<file path="config.mk">
export PLATFORM = asap7
export DESIGN_NAME = cmd_phys
export DESIGN_NICKNAME = d
export VERILOG_FILES = /design/src/rtl/cmd_phys.sv
export SDC_FILE = /design/constraint.sdc
export NUM_CORES = 1
export LEC_CHECK = 0
export BUFFER_PORTS_ARGS = -buffer_cell BUFx2_ASAP7_75t_R
export CAP_MARGIN = 20
export CORE_ASPECT_RATIO = 1.2
export CORE_MARGIN = 1
export CORE_UTILIZATION = 35
export CORNER = TC
export CTS_CLUSTER_DIAMETER = 40
export DETAILED_ROUTE_END_ITERATION = 7
export PLACE_DENSITY_LB_ADDON = 0.3
export SLEW_MARGIN = 20
export SYNTH_ARGS = -nofsm -noshare
export SYNTH_HDL_FRONTEND = slang
export SYNTH_SLANG_ARGS = --single-unit
</file>
<file path="constraint.sdc">
# times in ps, capacitances in fF
create_clock -name iClock_host -period 940 [get_ports iClock_host]
set_clock_uncertainty 20 [all_clocks]
set_input_delay 94 -clock iClock_host [delete_from_list [all_inputs] [get_ports iClock_host]]
set_output_delay 94 -clock iClock_host [all_outputs]
set_load 2 [all_outputs]
</file>
<file path="src/rtl/cmd_phys.sv">
// SD command-line PHY: serializes a 48-bit command frame with CRC7, then
// waits for and deserializes the card's 48-bit response, checking framing/CRC7.
module cmd_phys #(
  parameter int TIMEOUT_CYCLES = 64
) (
  input  logic        iClock_host,
  input  logic        iReset,
  input  logic        iStrobe_in,
  input  logic [37:0] iCmd_in,
  input  logic        iAck_in,
  input  logic        iCmd_pin_in,
  output logic        oAck_out,
  output logic        oStrobe_out,
  output logic [37:0] oCmd_out,
  output logic        oCmd_pin_out,
  output logic        oCmd_pin_oe,
  output logic        oTimeout_enable,
  output logic        oTimeout,
  output logic        oCrc_error
);

  localparam int TW = (TIMEOUT_CYCLES > 1) ? $clog2(TIMEOUT_CYCLES) : 1;
  localparam int CW = (TW > 6) ? TW : 6;

  typedef enum logic [2:0] {
    IDLE, SEND, WAIT_RESP, RECEIVE, CHECK, RESPOND
  } state_t;

  state_t      state_q, state_d;
  logic [CW-1:0] cnt_q, cnt_d;
  logic [47:0] sh_q, sh_d;
  logic [47:0] rx_q, rx_d;
  logic [47:0] frame;
  logic [37:0] cmd_out_q, cmd_out_d;
  logic        ack_q, ack_d;
  logic        strobe_q, strobe_d;
  logic        pin_out_q, pin_out_d;
  logic        pin_oe_q, pin_oe_d;
  logic        ten_q, ten_d;
  logic        timeout_q, timeout_d;
  logic        crc_err_q, crc_err_d;

  // x^7 + x^3 + 1, zero seed, MSB first
  function automatic logic [6:0] crc7(input logic [39:0] d);
    logic [6:0] c;
    logic       fb;
    c = '0;
    for (int i = 39; i >= 0; i--) begin
      fb = d[i] ^ c[6];
      c  = {c[5:0], 1'b0};
      if (fb) c = c ^ 7'h09;
    end
    return c;
  endfunction

  assign frame = {2'b01, iCmd_in, crc7({2'b01, iCmd_in}), 1'b1};

  always_comb begin
    state_d   = state_q;
    cnt_d     = cnt_q;
    sh_d      = sh_q;
    rx_d      = rx_q;
    cmd_out_d = cmd_out_q;
    ack_d     = 1'b0;
    strobe_d  = strobe_q;
    pin_out_d = pin_out_q;
    pin_oe_d  = pin_oe_q;
    ten_d     = ten_q;
    timeout_d = 1'b0;
    crc_err_d = crc_err_q;
    case (state_q)
      IDLE: begin
        pin_out_d = 1'b1;
        pin_oe_d  = 1'b1;
        if (iStrobe_in) begin
          // Bit 47 goes on the line in the same cycle as the ack pulse.
          pin_out_d = frame[47];
          sh_d      = {frame[46:0], 1'b0};
          ack_d     = 1'b1;
          cnt_d     = '0;
          state_d   = SEND;
        end
      end
      SEND: begin
        if (cnt_q == CW'(47)) begin
          pin_out_d = 1'b1;
          pin_oe_d  = 1'b0;
          ten_d     = 1'b1;
          cnt_d     = '0;
          state_d   = WAIT_RESP;
        end else begin
          pin_out_d = sh_q[47];
          sh_d      = {sh_q[46:0], 1'b0};
          cnt_d     = cnt_q + 1'b1;
        end
      end
      WAIT_RESP: begin
        // Start bit takes priority over an expiring timeout.
        if (!iCmd_pin_in) begin
          rx_d    = {47'd0, iCmd_pin_in};
          cnt_d   = '0;
          state_d = RECEIVE;
        end else if (cnt_q == CW'(TIMEOUT_CYCLES - 1)) begin
          timeout_d = 1'b1;
          ten_d     = 1'b0;
          pin_out_d = 1'b1;
          pin_oe_d  = 1'b1;
          cnt_d     = '0;
          state_d   = IDLE;
        end else begin
          cnt_d = cnt_q + 1'b1;
        end
      end
      RECEIVE: begin
        rx_d = {rx_q[46:0], iCmd_pin_in};
        if (cnt_q == CW'(46)) begin
          ten_d   = 1'b0;
          cnt_d   = '0;
          state_d = CHECK;
        end else begin
          cnt_d = cnt_q + 1'b1;
        end
      end
      CHECK: begin
        crc_err_d = rx_q[46] | ~rx_q[0] | (rx_q[7:1] != crc7(rx_q[47:8]));
        cmd_out_d = rx_q[45:8];
        strobe_d  = 1'b1;
        pin_out_d = 1'b1;
        pin_oe_d  = 1'b1;
        state_d   = RESPOND;
      end
      RESPOND: begin
        if (iAck_in) begin
          strobe_d = 1'b0;
          state_d  = IDLE;
        end
      end
      default: state_d = IDLE;
    endcase
  end

  always_ff @(posedge iClock_host) begin
    if (iReset) begin
      state_q   <= IDLE;
      cnt_q     <= '0;
      sh_q      <= '0;
      rx_q      <= '0;
      cmd_out_q <= '0;
      ack_q     <= 1'b0;
      strobe_q  <= 1'b0;
      pin_out_q <= 1'b1;
      pin_oe_q  <= 1'b1;
      ten_q     <= 1'b0;
      timeout_q <= 1'b0;
      crc_err_q <= 1'b0;
    end else begin
      state_q   <= state_d;
      cnt_q     <= cnt_d;
      sh_q      <= sh_d;
      rx_q      <= rx_d;
      cmd_out_q <= cmd_out_d;
      ack_q     <= ack_d;
      strobe_q  <= strobe_d;
      pin_out_q <= pin_out_d;
      pin_oe_q  <= pin_oe_d;
      ten_q     <= ten_d;
      timeout_q <= timeout_d;
      crc_err_q <= crc_err_d;
    end
  end

  assign oAck_out        = ack_q;
  assign oStrobe_out     = strobe_q;
  assign oCmd_out        = cmd_out_q;
  assign oCmd_pin_out    = pin_out_q;
  assign oCmd_pin_oe     = pin_oe_q;
  assign oTimeout_enable = ten_q;
  assign oTimeout        = timeout_q;
  assign oCrc_error      = crc_err_q;

endmodule
</file>
==> key figures, run 1 <==
Die
  • I/O pins: 88
  • Die area: 434 sq um
  • Core Region: 351 sq um
  • Die W: 19.2 microns
  • Row cnt: 76
  • Die height: 22.6 microns
  • Starting density of the core: 35.3%

Setup path
  • CP Cell Sequence: INVx1 -> AND3x1 -> OA21x2 -> NOR2x1 -> BUFx3 -> AO21x1 -> AO21x1 -> OA21x2 -> NOR2x1
  • Crit path DAT: 570 ps
  • Startpoint Class: flop
  • Reg2reg path depth: 9
  • Largest stage delay on the critical path: 81 ps
  • Critical path's slowest cell: NOR2x1
  • RR Startpoint: state_q[0]
  • Critical Setup Path Class: flop to flop
  • CP required: 989 ps
  • CP max FO: 29
  • FF-to-FF End: sh_q[8]
  • CP Capture Type: flop
  • Worst R2R Setup Slack: 420 ps

Yosys
  • Synth cell count leaders: DFFHQNx1 (149), XNOR2x2 (90), OA211x2 (88)
  • Syn_nets: 888
  • Post-synth top area share: 35.0%
  • Main combinational cell family by area after synthesis: compound AO/OA/AOI/OAI gates
  • Post-synthesis cell type count: 32
  • Adder-cell share of the synthesized area: 0%
  • Synth area leaders: DFFHQNx1 (35%), XNOR2x2 (12%), OA211x2 (8.3%), XNOR2x1 (6.8%), AOI211x1 (6.3%)
  • Synthesized area per cell: 0.147 sq um
  • Most used DFF post-synth: DFFHQNx1
  • Mapped Cells: 845
  • Xor/xnor share of the synthesized area: 21.9%
  • Post-Syn Area: 124 sq um
  • Top cell type by total area after synthesis: DFFHQNx1
  • Post-synthesis compound-gate area fraction: 23.3%
  • Ys Warns: 1
  • Simple-gate share of the synthesized area: 13.3%
  • Seq cells post-synth: 149
  • Cell with the most instances after synthesis: DFFHQNx1
  • Sequential element share of the synthesized area: 35.0%
  • Async set-or-reset flop fraction in the synthesized netlist: 0%

Drt
  • Routed length per instance: 2.13 microns
  • WL M2: 887 microns
  • Pre-antenna DRT Iters: 4
  • Total Routed Length: 2250 microns
  • M4 routed wirelength: 138 microns
  • Vias per cell: 6.77
  • DRT iter0 DRCs: 188
  • Antenna viol nets, final: 0
  • M3 wire length: 1190 microns
  • Via count: 7135
  • # DRC: 0

Finish
  • Design Area, Final: 136 sq um
  • # diodes: 0
  • Fillcell total: 1610
  • P&R area growth vs syn: 9.80%
  • Ratio of cells with drive above 1 in the final layout: 43.9%
  • Final Net Count: 932

Clocking
  • CTS Hold Bufs: 0
  • Sink Count: 149
  • Post-CTS Setup Bufs: 0
  • Max clock buf depth: 2
  • CTS clock-pin slew for the worst setup and hold paths: 16 ps
  • Root Driver: BUFx4
  • Worst-Skew Late Latency: 87 ps
  • Cts bufs inserted: 17
  • CTS resizes: 0
  • H-Tree Depth: 4
  • CTS tree: done

Worst hold path
  • Hold wc startpoint: iStrobe_in
  • Hold/Removal Path Class: input pin to flop
  • End of the worst hold path: oAck_out
  • Hold path depth: 2

Power
  • Logic pwr share: 40.2%
  • NetSw: 0.259 mW
  • Cell-internal power: 0.507 mW
  • Pwr dens: 5620 mW/mm^2
  • Sequential power share: 34.7%
  • Switching Fraction: 33.8%
  • Leak: 125 nW
  • Worst vdd ir: 1690 uV
  • Power share of the clock group: 25.1%

STA
  • Final Slew Violations: 0
  • Final worst-path cycle share: 55.3%
  • Final hold viol count: 0
  • Setup TNS: 0 ps
  • RSZ-0062 raised after global routing: false
  • Smallest hold slack: 17.2 ps
  • Slew HR: 24.1%
  • Slew at the pin closest to its max-slew limit: 243 ps
  • Minimum clock period: 520 ps
  • Max Fclk: 1920 MHz
  • Setup Viol. Count Final: 0

Global route
  • Global-route wire length before repair: 3540 microns
  • Vias in the first global route: 6768
  • Pin count of the biggest net entering global routing: 90
  • GRT Util Overall: 6.44%
  • Global route overflow: 0

Placed design
  • Placer Congestion: 0.537
  • Port bufs: 87
  • Placed inst area: 130 sq um
  • Final HPWL from detailed placement: 1600 microns

Flow run
  • Maxcap violations: 0

Status
  • Status: finished clean
-- power groups by stage --
stage	Sequential (mW)	Combinational [mW]	Clock [mW]
after floorplan	0.266	0.289	0
after global placement	0.273	0.307	0
after detailed placement	0.272	0.307	0
after CTS	0.266	0.308	0.195
after global routing	0.267	0.321	0.202
final	0.266	0.308	0.193
-- layout by cell type, fill, tap and decap left out, types with 17 or more instances in the layout --
master and instances:
AND2x2 51, AOI211x1 45, BUFx10 17, BUFx2 90, DFFHQNx1 149, INVx1 60, NAND2x1 85, OA211x2 88
OAI22x1 47, XNOR2x1 48, XNOR2x2 90
-- flip-flops by register name, indices dropped and copies added, names as in the netlist --
register         count
rx_q                48
sh_q                47
oCmd_out            38
cnt_q                6
state_q              3
oAck_out             1
oCmd_pin_oe          1
oCmd_pin_out         1
oCrc_error           1
oStrobe_out          1
oTimeout             1
oTimeout_enable      1
-- per-stage QoR --
| step | std cells | utilization [%] | setup WS [ps] | total power [mW] |
|---|---|---|---|---|
| 2_1_floorplan | 845 | - | 511 | 0.555 |
| 3_3_place_gp | 1022 | 37.1 | 434 | 0.580 |
| 3_5_place_dp | 1022 | 37.1 | 423 | 0.580 |
| 4_1_cts | 1054 | 38.8 | 432 | 0.770 |
| 5_1_grt | 1054 | 38.8 | 406 | 0.791 |
| 6_report | 1054 | 38.8 | 420 | 0.766 |
-- layer usage --
layer  GRT usage (%)  share of wire (%)  up-vias
M5              1.30                1.4        0
M7                 0                  0        -
M6                 0                  0        0
M2              14.0                 39     3987
M3              13.7                 53      249
M1                 -                  -     2855
M4              2.28                6.1       44
-- worst max-delay path by stage --
stage,startpoint,end,slack [ps],depth (start not counted)
floorplan,iCmd_in[37],sh_q[3],511,10
global placement,state_q[0],sh_q[8],434,9
detailed placement,state_q[0],sh_q[8],423,9
CTS,state_q[0],sh_q[8],432,9
global route,state_q[0],sh_q[8],406,9
finish,state_q[0],sh_q[8],420,9
-- final cells by class --
cell class / count / area [sq um] / area share, %
Clock buffer: 23 / 4.67 / 3.42
Clock inverter: 9 / 1.39 / 1.02
Inverter: 61 / 2.68 / 1.97
Multi-Input combinational cell: 566 / 72.6 / 53.3
Sequential cell: 149 / 43.4 / 31.9
Tap cell: 152 / 4.43 / 3.25
Timing Repair Buffer: 94 / 7.01 / 5.15
-- logic make-up after synthesis --
group,after synthesis
flip-flops,149
XOR/XNOR,164
AO/OA/AOI/OAI,216
AND/OR/NAND/NOR,186
buffers and inverters,130
-- worst max-delay path, delay by kind of cell (launching register included) --
kind                   cells  cell delay [ps]
buffers and inverters      2              117
AO/OA/AOI/OAI              4              120
AND/OR/NAND/NOR            3              153
flip-flops                 1               78
No activity file was read; power rests on OpenSTA's default activity.
==> run 2, diff against run 1 <==
clock period = 530 ps   (was 940 ps; I/O delays follow)
==> key figures, run 2 (synthesis gave the netlist of run 1 again) <==
Placed design
  • Inst Count DP: 1026 (+0.39%)
  • Final HPWL from detailed placement: 1640 microns (+2.1%)
  • Port bufs: 87 (unchanged)
  • Placed inst area: 131 sq um (+0.36%)
  • Place WS: 88.4 ps (-335 ps)
  • Placer Congestion: 0.545 (+1.5%)

Clocking
  • Root Driver: BUFx4
  • H-Tree Depth: 4 (unchanged)
  • Worst-Skew Late Latency: 87 ps (about the same)
  • CTS tree: done
  • Post-CTS Setup Bufs: 0 (unchanged)
  • Sink Count: 149 (unchanged)
  • CTS clock-pin slew for the worst setup and hold paths: 18 ps (+2 ps)
  • Cts bufs inserted: 17 (unchanged)
  • Max clock buf depth: 2 (unchanged)

Setup path
  • Startpoint Class: flop
  • RR Startpoint: rx_q[44]
  • Reg2reg path depth: 10 (+1)
  • Worst R2R Setup Slack: 91 ps (-329 ps)
  • CP max FO: 5 (-83%)
  • Worst setup path end: oCrc_error
  • CP required: 591 ps (-398 ps)
  • Crit path DAT: 500 ps (-69 ps)
  • FF-to-FF End: oCrc_error
  • Critical Setup Path Class: flop to flop
  • CP Capture Type: flop
  • Crit. Startpoint: rx_q[44]

STA
  • Max Fclk: 2280 MHz (+18%)
  • Slew HR: 31.7% (+7.6 points)
  • Smallest hold slack: 9.25 ps (-7.93 ps)
  • RSZ-0062 raised after global routing: false
  • Final Slew Violations: 0 (unchanged)
  • Minimum clock period: 439 ps (-81.1 ps)
  • Final worst-path cycle share: 82.8% (+28 points)
  • Setup TNS: 0 ps (unchanged)
  • Setup ws final: 91.0 ps (-329 ps)
  • Setup Viol. Count Final: 0 (unchanged)
  • Final hold viol count: 0 (unchanged)
  • Slew at the pin closest to its max-slew limit: 218 ps (-24.4 ps)

Finish
  • Max reg flops: 48 (unchanged)
  • Final Net Count: 978 (+4.9%)
  • Most flop-heavy register: rx_q
  • Design Area, Final: 141 sq um (+3.4%)
  • Final Non-Filler Cells: 1100 (+4.4%)
  • Ratio of cells with drive above 1 in the final layout: 46.6% (+2.7 points)
  • # diodes: 0 (unchanged)
  • P&R area growth vs syn: 13.6%
  • Most common cell after layout, fill and taps aside: DFFHQNx1
  • Most frequent cells in the layout: DFFHQNx1 (149), BUFx2 (129), XNOR2x2 (90)

Die
  • Die area: 434 sq um (unchanged)
  • Core Region: 351 sq um (unchanged)
  • Starting density of the core: 35.3% (unchanged)
  • Die W: 19.2 microns (unchanged)
  • I/O pins: 88 (unchanged)
  • Die height: 22.6 microns (unchanged)
  • Row cnt: 76 (unchanged)

Drt
  • Antenna viol nets, final: 0 (unchanged)
  • Top sig layer: M5
  • Total Routed Length: 2310 microns (+2.6%)
  • Routed length per instance: 2.10 microns (-1.7%)
  • DRT iter0 DRCs: 173 (-8.0%)
  • Pre-antenna DRT Iters: 3 (-1)
  • Via count: 7329 (+2.7%)
  • # DRC: 0 (unchanged)
  • WL M2: 898 microns (+1.2%)
  • M3 wire length: 1240 microns (+4.6%)
  • Vias per cell: 6.66 (-1.6%)
  • M4 routed wirelength: 126 microns (-8.7%)

Power
  • Power share of the clock group: 24.5% (-0.6 points)
  • Leak: 129 nW (+2.8%)
  • Switching Fraction: 35.9% (+2.1 points)
  • Pwr dens: 9590 mW/mm^2 (+71%)
  • Sequential power share: 34.8% (about the same)
  • Worst vdd ir: 2900 uV (+72%)
  • NetSw: 0.485 mW (+88%)
  • Cell-internal power: 0.866 mW (+71%)
  • Logic pwr share: 40.7% (+0.5 points)

Global route
  • Pin count of the biggest net entering global routing: 65 (-28%)
  • GRT Util Overall: 6.51% (+0.070 points)
  • Vias in the first global route: 7030 (+3.9%)
  • Global-route wire length before repair: 3600 microns (+1.8%)
  • Global route overflow: 0 (unchanged)

Status
  • Status: finished clean

Flow run
  • Maxcap violations: 0 (unchanged)

Worst hold path
  • Hold/Removal Path Class: input pin to flop
==> run 2: how the worst min path moves through the flow <==
stage,from,end,slack (ps),depth (start not counted)
2_1_floorplan,iStrobe_in,oAck_out,35,1
5_1_grt,iStrobe_in,oAck_out,6,4
3_5_place_dp,sh_q[9],sh_q[9],37,1
6_report,iStrobe_in,oAck_out,9,4
4_1_cts,iCmd_in[20],sh_q[29],0.4,4
3_3_place_gp,sh_q[33],sh_q[33],37,1
==> run 2: timing repair <==
action	in CTS	in global routing
endpoints found under the setup margin	0	0
gates resized for setup	0	0
hold endpoints to repair	39	2
hold buffers	40	2
==> run 2: metrics by stage <==
stage / utilization [%] / total power, mW
final: 40.1 / 1.35
after global placement: 37.2 / 1.03
after global routing: 40.1 / 1.40
after floorplan: - / 0.985
after CTS: 40.1 / 1.36
after detailed placement: 37.2 / 1.03
==> run 2: per-layer routing <==
| metal | vias to the layer above | track usage (%) |
|---|---|---|
| M1 | 2946 | - |
| M2 | 4089 | 13.6 |
| M3 | 255 | 14.4 |
| M4 | 39 | 2.14 |
| M5 | 0 | 1.34 |
| M6 | 0 | 0 |
| M7 | - | 0 |
==> run 2: critical path, cell delays in order, from the launching register on <==
cell and delay (ps):
DFFHQNx1 80, XOR2x1 41, XNOR2x1 36, XNOR2x1 34, XNOR2x1 33, XNOR2x1 33
XNOR2x2 44, XNOR2x1 21, OR4x1 43, AO211x2 26, OA31x2 23
==> run 2: final cells by class <==
cell class / instances / area [sq um]
Fill cell: 1620 / 210
Multi-Input combinational cell: 566 / 72.6
Sequential cell: 149 / 43.4
Timing Repair Buffer: 140 / 10.5
Tap cell: 152 / 4.43
Clock inverter: 15 / 3.82
Clock buffer: 17 / 3.37
Inverter: 61 / 2.68
==> run 2: power groups by stage <==
stage / logic (mW) / clock network (mW) / registers, mW
after floorplan: 0.513 / 0 / 0.472
after global placement: 0.546 / 0 / 0.483
after detailed placement: 0.546 / 0 / 0.482
after CTS: 0.553 / 0.337 / 0.471
after global routing: 0.577 / 0.346 / 0.473
final: 0.550 / 0.332 / 0.470
